## src/rtl/multichan_edge_detect_veto.sv

```systemverilog
// -----------------------------------------------------------------------------
// multichan_edge_detect_veto
//
// Multi-channel photon edge detector with a programmable dead-time veto and
// per-channel hit/veto counters. Each asynchronous discriminator input is
// synchronised and rising-edge detected. An edge is suppressed when an earlier
// edge falls inside the window selected by veto_mask. That earlier edge may be
// on the same channel, or on any channel when veto_global is set. Accepted
// edges appear on det as a registered one-cycle pulse.
//
// Ports
//   clk          sole clock, rising edge
//   reset        synchronous, active-high; clears sync, history, det, counters
//   pulse_in     [NCHAN]        asynchronous photon pulses, any length
//   enable       1 = detect edges, 0 = ignore edges (sync chains keep running)
//   veto_mask    [VETO_DEPTH]   bit k: veto edges k+1 cycles after a prior edge
//   veto_global  0 = per-channel history, 1 = OR of all channels' history
//   clear_cnt    synchronous clear of all counters (wins over increments)
//   det          [NCHAN]        one-cycle detection pulse per channel
//   hit_cnt      [NCHAN*CNT_W]  saturating accepted-edge counts, ch c at
//                               [c*CNT_W +: CNT_W]
//   veto_cnt     [NCHAN*CNT_W]  saturating vetoed-edge counts, same packing
// -----------------------------------------------------------------------------
module multichan_edge_detect_veto #(
    parameter int NCHAN       = 4,
    parameter int VETO_DEPTH  = 3,
    parameter int SYNC_STAGES = 2,
    parameter int CNT_W       = 16
) (
    input  logic                     clk,
    input  logic                     reset,
    input  logic [NCHAN-1:0]         pulse_in,
    input  logic                     enable,
    input  logic [VETO_DEPTH-1:0]    veto_mask,
    input  logic                     veto_global,
    input  logic                     clear_cnt,
    output logic [NCHAN-1:0]         det,
    output logic [NCHAN*CNT_W-1:0]   hit_cnt,
    output logic [NCHAN*CNT_W-1:0]   veto_cnt
);

    // Synchroniser chain per channel; bit 0 is the first flop and
    // bit SYNC_STAGES-1 is the last, metastability-safe stage.
    logic [SYNC_STAGES-1:0] sync_q [NCHAN];
    logic [NCHAN-1:0]       sync_d;

    // Edge history per channel: hist[c][k] = raw edge k+1 cycles ago.
    logic [VETO_DEPTH-1:0]  hist [NCHAN];
    logic [VETO_DEPTH-1:0]  hist_any;

    logic [NCHAN-1:0]       raw;
    logic [NCHAN-1:0]       veto;
    logic [NCHAN-1:0]       accept;
    logic [NCHAN-1:0]       reject;

    logic [CNT_W-1:0]       hit_q  [NCHAN];
    logic [CNT_W-1:0]       veto_q [NCHAN];

    // -------------------------------------------------------------------------
    // Input synchronisation and one-cycle delay of the synchronised level
    // -------------------------------------------------------------------------
    always_ff @(posedge clk) begin
        if (reset) begin
            for (int unsigned c = 0; c < NCHAN; c++) begin
                sync_q[c] <= '0;
            end
            sync_d <= '0;
        end else begin
            for (int unsigned c = 0; c < NCHAN; c++) begin
                sync_q[c] <= {sync_q[c][SYNC_STAGES-2:0], pulse_in[c]};
                sync_d[c] <= sync_q[c][SYNC_STAGES-1];
            end
        end
    end

    // -------------------------------------------------------------------------
    // Edge detection and veto decision
    // -------------------------------------------------------------------------
    always_comb begin
        hist_any = '0;
        raw      = '0;
        veto     = '0;
        for (int unsigned c = 0; c < NCHAN; c++) begin
            hist_any = hist_any | hist[c];
        end
        // Only history is consulted, so simultaneous edges on different
        // channels never veto each other, even in global mode.
        for (int unsigned c = 0; c < NCHAN; c++) begin
            raw[c]  = enable & sync_q[c][SYNC_STAGES-1] & ~sync_d[c];
            veto[c] = |(veto_mask & (veto_global ? hist_any : hist[c]));
        end
    end

    assign accept = raw & ~veto;
    assign reject = raw & veto;

    // -------------------------------------------------------------------------
    // Edge history (every raw edge enters, vetoed or not) and det register.
    // Written as a per-bit shift so VETO_DEPTH = 1 needs no special case.
    // -------------------------------------------------------------------------
    always_ff @(posedge clk) begin
        if (reset) begin
            for (int unsigned c = 0; c < NCHAN; c++) begin
                hist[c] <= '0;
            end
            det <= '0;
        end else begin
            for (int unsigned c = 0; c < NCHAN; c++) begin
                for (int unsigned k = 1; k < VETO_DEPTH; k++) begin
                    hist[c][k] <= hist[c][k-1];
                end
                hist[c][0] <= raw[c];
            end
            det <= accept;
        end
    end

    // -------------------------------------------------------------------------
    // Saturating counters; a clear in the same cycle as an event drops it.
    // -------------------------------------------------------------------------
    always_ff @(posedge clk) begin
        if (reset || clear_cnt) begin
            for (int unsigned c = 0; c < NCHAN; c++) begin
                hit_q[c]  <= '0;
                veto_q[c] <= '0;
            end
        end else begin
            for (int unsigned c = 0; c < NCHAN; c++) begin
                if (accept[c] && (hit_q[c] != '1)) begin
                    hit_q[c] <= hit_q[c] + CNT_W'(1);
                end
                if (reject[c] && (veto_q[c] != '1)) begin
                    veto_q[c] <= veto_q[c] + CNT_W'(1);
                end
            end
        end
    end

    // -------------------------------------------------------------------------
    // Output packing
    // -------------------------------------------------------------------------
    always_comb begin
        hit_cnt  = '0;
        veto_cnt = '0;
        for (int unsigned c = 0; c < NCHAN; c++) begin
            hit_cnt[c*CNT_W +: CNT_W]  = hit_q[c];
            veto_cnt[c*CNT_W +: CNT_W] = veto_q[c];
        end
    end

endmodule

```

## config.mk

```make
export PLATFORM = ihp-sg13g2
export DESIGN_NAME = multichan_edge_detect_veto
export DESIGN_NICKNAME = d
export VERILOG_FILES = /design/src/rtl/multichan_edge_detect_veto.sv
export SDC_FILE = /design/constraint.sdc
export NUM_CORES = 1
export LEC_CHECK = 0
export BUFFER_PORTS_ARGS = -buffer_cell sg13g2_buf_2
export CAP_MARGIN = 40
export CORE_UTILIZATION = 60
export CTS_CLUSTER_DIAMETER = 60
export DETAILED_ROUTE_END_ITERATION = 16
export GPL_TIMING_DRIVEN = 0
export HOLD_SLACK_MARGIN = 0.1
export PLACE_DENSITY = 0.94
export SETUP_SLACK_MARGIN = 0.05
export SLEW_MARGIN = 20
export SYNTH_ARGS = -nofsm -noshare
export SYNTH_HDL_FRONTEND = slang
export SYNTH_SLANG_ARGS = --single-unit
```

## constraint.sdc

```tcl
create_clock -name clk -period 2.1 [get_ports clk]
set_input_delay 0.42 -clock clk [delete_from_list [all_inputs] [get_ports clk]]
set_output_delay 0.42 -clock clk [all_outputs]
set_load 0.02 [all_outputs]
```

==> impl_metrics.ini, run 1 <==
[outcome]
status = finished with violations
violations = fanout limit

[grt]
grt_usage_pct = 11.2
grt_max_degree = 17
grt_pass1_wl_um = 52000
antenna_found_initial = 0
grt_pass1_vias = 7688
overflow = 0

[clock_network]
clkTransAtPathRegs_ns = 0.03
cts_tree = done
cts_root_buf = buf_8
postCtsSetupBuffers = 0
h-tree-depth = 5
clock_latency_ns = 0.37
cts-resized-gates = 0
cts_hold_buf = 0
clock_path_buffers = 3
cts_buffers = 49
cts_sinks = 156

[detailed_routing]
via_per_inst = 5.96
vias = 8025
wire_per_inst_um = 24.8
drt_iter0_markers = 494
detail_route.drc_violations = 0
ant_nets = 0
drtPass1Iterations = 5
wirelength_um = 33400

[floorplan]
die_h_um = 199
taps = 0
die-area_mm2 = 0.0396
boundaryPins = 144
initial_core_util_pct = 60.7
core-area_mm2 = 0.0266
fp.dieW_um = 199
rows = 43

[power]
p_leak_uw = 0.552
peakVddDrop_mv = 6.68
p_per_area_mw_per_mm2 = 370

[sta]
finalCritPeriodShare_pct = 87.4
slew_headroom_pct = 85.1
fin_ws_ns = 0.265
drv_fanout = 1
finClkSkew_ns = 0.00752
hold_viol = 0
worst_pin_slew_ns = 0.373
tns_ns = 0
setup_viol = 0
fmaxAchievable_mhz = 545
slew_violations = 0
rsz0062_at_grt = no
min_period_ns = 1.84

[placement]
pre_cts_ws_ns = -0.0636
portBuffers = 140
hpwl_um = 25400
place_congestion = 0.493

[finish]
synthToLayoutAreaGrowth_pct = 25.5
n_antenna_cell = 0
fillers = 1087
regArea_mm2 = 0.00764
nets = 1356
final_util_pct = 76.2
multi_input_area_mm2 = 0.00698
drive_above_1_share_pct = 20.9

[flow_run]
drv_cap = 0

[logic_synthesis]
yosys-top-cells-area = dfrbpq_1 (47%), o21ai_1 (6.4%), a21o_1 (5.3%), buf_8 (3.7%), nand2_1 (3.6%)
syn-cell-area_mm2 = 0.0161
synthTopCellsByCount = dfrbpq_1 (156), o21ai_1 (114), nand2_1 (81)
synth_flop_cell = dfrbpq_1
netlist.area_leader.share_pct = 47.3
ys_types = 41
postSynthAreaPerCell_um2 = 16.6
seq_area_frac_synth_pct = 47.3
yosys_register_bits = 156
yosys_warnings = 1
yosysMostFrequentCell = dfrbpq_1
synthCells = 970
synth_area_leader_cell = dfrbpq_1

[hold_path]
hold_class = input pin to flop
hold_depth = 2

[worst_setup_path]
critPathArrivalTime_ns = 2.08
critPathMaxFanout = 8
rr_worst_depth = 9
start_kind = flop
worstSetupPathType = flop to flop
cp-end-kind = flop
required_ns = 2.35
## worst paths after layout
path / start / to / slack (ns)
setup / recovery: veto_q[0][42] / veto_q[0][39] / 0.26
hold / removal: pulse_in[3] / sync_q[3][0] / 0.21
setup reg to reg: veto_q[0][42] / veto_q[0][39] / 0.26
hold reg to reg: sync_q[2][0] / sync_q[2][1] / 0.25
## area by class of cell
type | instances | area share, %
clock buffer | 49 | 7.42
timing repair buffer | 168 | 7.27
buffer | 83 | 6.34
multi-input combinational | 688 | 34.4
sequential | 156 | 37.7
tie | 156 | 5.59
inverter | 42 | 1.13
clock inverter | 4 | 0.107
## power by group
| group | internal (uW) | total, uW | switching (uW) |
|---|---|---|---|
| sequential | 4040 | 4050 | 6.27 |
| clock | 2260 | 3270 | 1000 |
| combinational | 66.2 | 188 | 122 |
## through the flow
| stage | power (uW) | hold WS [ns] | cells | area [um^2] |
|---|---|---|---|---|
| 2_1_floorplan | 4210 | 0.246 | 1125 | 17300 |
| 3_3_place_gp | 4250 | 0.248 | 1265 | 18500 |
| 3_5_place_dp | 4260 | 0.248 | 1293 | 18700 |
| 4_1_cts | 7520 | 0.192 | 1346 | 20300 |
| 5_1_grt | 7680 | 0.186 | 1346 | 20300 |
| 6_report | 7500 | 0.207 | 1346 | 20300 |
## cells in the final DEF (no fill, tap or decap), types with 14 or more instances in the layout
cell type,Yosys,final
a21o_1,68,68
a21oi_1,37,37
and2_1,24,24
and3_1,16,16
buf_1,18,46
buf_16,3,19
buf_2,20,160
buf_4,17,17
buf_8,25,58
dfrbpq_1,156,156
inv_1,42,46
mux2_1,14,14
nand2_1,81,81
nand2b_1,32,32
nand3_1,63,63
nand4_1,31,31
nor2_1,35,35
nor2b_1,23,23
nor3_1,42,42
o21ai_1,114,114
tiehi,1,156
## routing by layer
layer	routed length, um	GRT usage (%)
Metal5	1	0
Metal4	1860	0.280
Metal3	13100	15.3
Metal2	18400	30.7
## state kept, by name (all words and copies together), names as in the netlist
signal and count:
veto_q 64, hist 12, sync_q 8, sync_d 4, det 4, hit_q 64
## worst max-delay path, stage by stage (launching register included)
cell	delay, ns
dfrbpq_1	0.24
nand4_1	0.27
nor4_2	0.23
a21o_1	0.18
nand2b_2	0.10
buf_8	0.09
buf_16	0.07
buf_1	0.18
mux2_1	0.22
a21o_1	0.14
## logic make-up (layout without fill, tap and decap cells)
logic type | count (synthesis) | after routing | synth area share [%]
compound gates | 231 | 231 | 14.8
flops | 156 | 156 | 47.3
mux | 16 | 16 | 1.82
simple gates | 422 | 422 | 25.0
buf+inv | 125 | 346 | 9.37
xor+xnor | 19 | 19 | 1.71
other cells | 1 | 156 | 0.0450
Note: power is estimated with default switching activity, not from simulation.
==> run 2: changes to the inputs <==
PLACE_DENSITY = 0.88   (was 0.94)
==> impl_metrics.ini, run 2 (synthesis gave the netlist of run 1 again) <==
[finish]
drive_above_1_share_pct = 20.9
n_antenna_cell = 0
reg_top3 = hit_q (64), veto_q (64), hist (12)
fillers = 1113
final_util_pct = 76.2
final_cell_mix = buf_2 (160), dfrbpq_1 (156), tiehi (156)
final_common_cell = buf_2
nets = 1356
synthToLayoutAreaGrowth_pct = 25.5
design_area_mm2 = 0.0203

[detailed_routing]
via_per_inst = 5.79
wirelength_um = 32400
ant_nets = 0
vias = 7796
drt_iter0_markers = 520
drtPass1Iterations = 5
detail_route.drc_violations = 0
wire_per_inst_um = 24.1

[clock_network]
postCtsSetupBuffers = 0
clock_latency_ns = 0.37
clock_path_buffers = 3
cts_buffers = 49
cts_sinks = 156
cts_tree = done
cts-resized-gates = 0
cts_hold_buf = 0
h-tree-depth = 5
cts_root_buf = buf_8
clkTransAtPathRegs_ns = 0.03

[placement]
hpwl_um = 24300
place_congestion = 0.502
placed_area_mm2 = 0.0187
portBuffers = 140

[worst_setup_path]
path_buf_inv = 6
required_ns = 2.35
cp-end-kind = flop
cp_top_family = buffers and inverters
critPathArrivalTime_ns = 2.17
start_kind = flop
worstSetupPathType = flop to flop
critical_path.cell_chain = or4_1 -> a22oi_1 -> buf_8 -> buf_16 -> buf_1 -> nand3_1 -> nand2b_1 -> buf_4 -> buf_8 -> buf_1 -> o21ai_1 -> a21o_1
cp_slowest_cell = or4_1
critPathMaxFanout = 8
cpPeakStageDelay_ns = 0.22

[sta]
slew_violations = 0
setup_viol = 0
finClkSkew_ns = 0.00539
finalCritPeriodShare_pct = 91.2
fmaxAchievable_mhz = 522
slew_headroom_pct = 87.6
hold_viol = 0
worst_pin_slew_ns = 0.310
min_period_ns = 1.92
rsz0062_at_grt = no
drv_fanout = 1

[grt]
use_metal3_pct = 15.5
overflow = 0
grt_usage_pct = 10.9
globalRoutemetal2Util_pct = 29.3
grt_pass1_wl_um = 50800
grtUsagemetal4_pct = 0.436
grt_max_degree = 17
antenna_found_initial = 0
busiest_layer = Metal2
grt_pass1_vias = 7708

[floorplan]
die-area_mm2 = 0.0396
taps = 0
initial_core_util_pct = 60.7
core-area_mm2 = 0.0266
rows = 43
die_h_um = 199
boundaryPins = 144
fp.dieW_um = 199

[power]
peakVddDrop_mv = 4.41
p_leak_uw = 0.548
p_per_area_mw_per_mm2 = 370

[outcome]
violations = fanout limit
status = finished with violations

[hold_path]
hold_class = input pin to flop

[flow_run]
drv_cap = 0
## run 2: metal layers
metal / routed length [um] / vias up
Metal1: - / 4103
Metal2: 18100 / 3496
Metal3: 12900 / 197
Metal4: 1330 / 0
Metal5: 0 / -
## run 2: worst reg2reg max path, delay by kind of cell (launching register included)
family / cells / stage delay, ns
AO/OA/AOI/OAI: 3 / 0.39
AND/OR/NAND/NOR: 3 / 0.47
buffers and inverters: 6 / 0.75
flip-flops: 1 / 0.19
## run 2: report_power, final
group	total (uW)	internal, uW	switching [uW]
combinational	187	66.2	120
clock	3260	2260	1000
sequential	4050	4040	5.98
## run 2: final timing paths
check,slack [ns],to,cells past startpoint,from
worst max-delay path,0.18,veto_q[0][6],12,hist[3][0]
worst min-delay path,0.20,sync_q[3][0],2,pulse_in[3]
worst max register to register,0.18,veto_q[0][6],12,hist[3][0]
worst min register to register,0.26,sync_q[1][1],1,sync_q[1][0]
## run 2: layout make-up
cell class | instances | area [um^2] | share of cell area [%]
flip-flops and latches | 156 | 7640 | 37.7
multi-input cells | 688 | 6980 | 34.4
clock buffers | 49 | 1500 | 7.42
repair buffers | 168 | 1470 | 7.27
plain buffers | 83 | 1280 | 6.34
tie cells | 156 | 1130 | 5.59
inverters | 42 | 229 | 1.13
clock inverters | 4 | 21.8 | 0.107
## run 2: per-stage QoR
step	setup slack, ns	setup TNS (ns)	total power, uW	std cells	hold WS [ns]
finish	0.184	0	7500	1346	0.203
global route	0.0608	0	7690	1346	0.165
CTS	0.188	0	7520	1346	0.179
detailed placement	-0.0516	-0.334	4260	1293	0.251
global placement	0.272	0	4250	1265	0.248
floorplan	0.573	0	4210	1125	0.246
==> run 3: changes to the inputs <==
PLACE_DENSITY = 0.87   (was 0.88)
==> impl_metrics.ini, run 3 (synthesis gave the netlist of run 1 again) <==
[outcome]
status = finished with violations
violations = fanout limit

[finish]
drive_above_1_share_pct = 20.9
design_area_mm2 = 0.0203
final_util_pct = 76.2
reg_top3 = hit_q (64), veto_q (64), hist (12)
final_common_cell = buf_2
fillers = 1172
synthToLayoutAreaGrowth_pct = 25.5
final_cell_mix = buf_2 (160), dfrbpq_1 (156), tiehi (156)
nets = 1356
n_antenna_cell = 0

[worst_setup_path]
cp_slowest_cell = or4_1
reg2reg_slack_ns = 0.27
start_kind = flop
required_ns = 2.35
cp_top_family = buffers and inverters
critPathArrivalTime_ns = 2.09
critical_path.cell_chain = or4_1 -> a22oi_1 -> buf_8 -> buf_16 -> buf_1 -> nand3_1 -> nand2b_1 -> buf_4 -> buf_8 -> buf_1 -> o21ai_1 -> a21o_1
critPathMaxFanout = 8
cp-end-kind = flop
cpPeakStageDelay_ns = 0.20
worstSetupPathType = flop to flop
path_buf_inv = 6

[floorplan]
core-area_mm2 = 0.0266
taps = 0
rows = 43
die_h_um = 199
initial_core_util_pct = 60.7
die-area_mm2 = 0.0396
boundaryPins = 144
fp.dieW_um = 199

[placement]
pre_cts_ws_ns = -0.0959
placed_area_mm2 = 0.0187
hpwl_um = 24200
place_congestion = 0.502
portBuffers = 140

[clock_network]
cts_root_buf = buf_8
clock_latency_ns = 0.37
cts_buffers = 49
h-tree-depth = 5
clock_path_buffers = 3
cts_tree = done
postCtsSetupBuffers = 0
cts_sinks = 156
cts-resized-gates = 0
cts_hold_buf = 0
clkTransAtPathRegs_ns = 0.03

[detailed_routing]
wirelength_um = 32100
route.metal3.wl_um = 12900
wire_per_inst_um = 23.8
drt_iter0_markers = 472
via_per_inst = 5.77
metal2_length_um = 17900
ant_nets = 0
drtPass1Iterations = 5
vias = 7771
dr_wl_metal4_um = 1350
detail_route.drc_violations = 0

[flow_run]
drv_cap = 0

[sta]
fin_ws_ns = 0.269
drv_fanout = 1
rsz0062_at_grt = no
min_period_ns = 1.83
slew_violations = 0
finClkSkew_ns = 0.00694
slew_headroom_pct = 85.0
setup_viol = 0
worst_pin_slew_ns = 0.376
hold_viol = 0
fmaxAchievable_mhz = 546
finalCritPeriodShare_pct = 87.2

[power]
peakVddDrop_mv = 9.67
p_per_area_mw_per_mm2 = 371
power_uw = 7510
p_leak_uw = 0.537

[grt]
overflow = 0
grt_usage_pct = 10.8
grt_max_degree = 17
grt_pass1_vias = 7759
antenna_found_initial = 0
grt_pass1_wl_um = 50700

[hold_path]
hold_class = input pin to flop
[run 3: cell counts in the layout (fill, tap and decap cells not counted)]
No cell type changed its count.
[run 3: area by class of cell]
type                       count  area (um^2)  share of cell area [%]
tie                          156         1130                    5.59
clock buffer                  49         1500                    7.42
inverter                      42          229                    1.13
buffer                        83         1280                    6.34
clock inverter                 4         21.8                   0.107
sequential                   156         7640                    37.7
timing repair buffer         168         1470                    7.27
multi-input combinational    688         6980                    34.4
[run 3: power by group]
group          total, uW  switching (uW)  internal (uW)
clock network       3280            1010           2260
registers           4050            6.21           4040
logic                187             120           66.2
total               7510            1140           6370
[run 3: final timing paths]
| kind | from | end | cells after the start |
|---|---|---|---|
| worst min register to register | sync_q[2][0] | sync_q[2][1] | 1 |
| worst max-delay path | hist[0][1] | veto_q[0][4] | 12 |
| worst max register to register | hist[0][1] | veto_q[0][4] | 12 |
| worst min-delay path | pulse_in[2] | sync_q[2][0] | 2 |
[run 3: metrics by stage]
stage               hold slack [ns]  instances  TNS [ns]
floorplan                     0.246       1125         0
global placement              0.247       1265         0
detailed placement            0.250       1293    -0.668
CTS                           0.183       1346         0
global route                  0.169       1346         0
finish                        0.204       1346         0
[run 3: layer usage]
| layer | up-vias | global-route usage [%] | share of wire (%) |
|---|---|---|---|
| Metal1 | 4106 | - | - |
| Metal2 | 3443 | 28.9 | 56 |
| Metal3 | 222 | 15.6 | 40 |
| Metal4 | 0 | 0.246 | 4.2 |
| Metal5 | - | 0 | 0 |
[run 3: worst reg2reg max path: stages, from the launching register on]
cell and delay [ns]:
dfrbpq_1 0.19, or4_1 0.20, a22oi_1 0.12, buf_8 0.12, buf_16 0.07, buf_1 0.17, nand3_1 0.16, nand2b_1 0.07
buf_4 0.12, buf_8 0.08, buf_1 0.17, o21ai_1 0.12, a21o_1 0.13
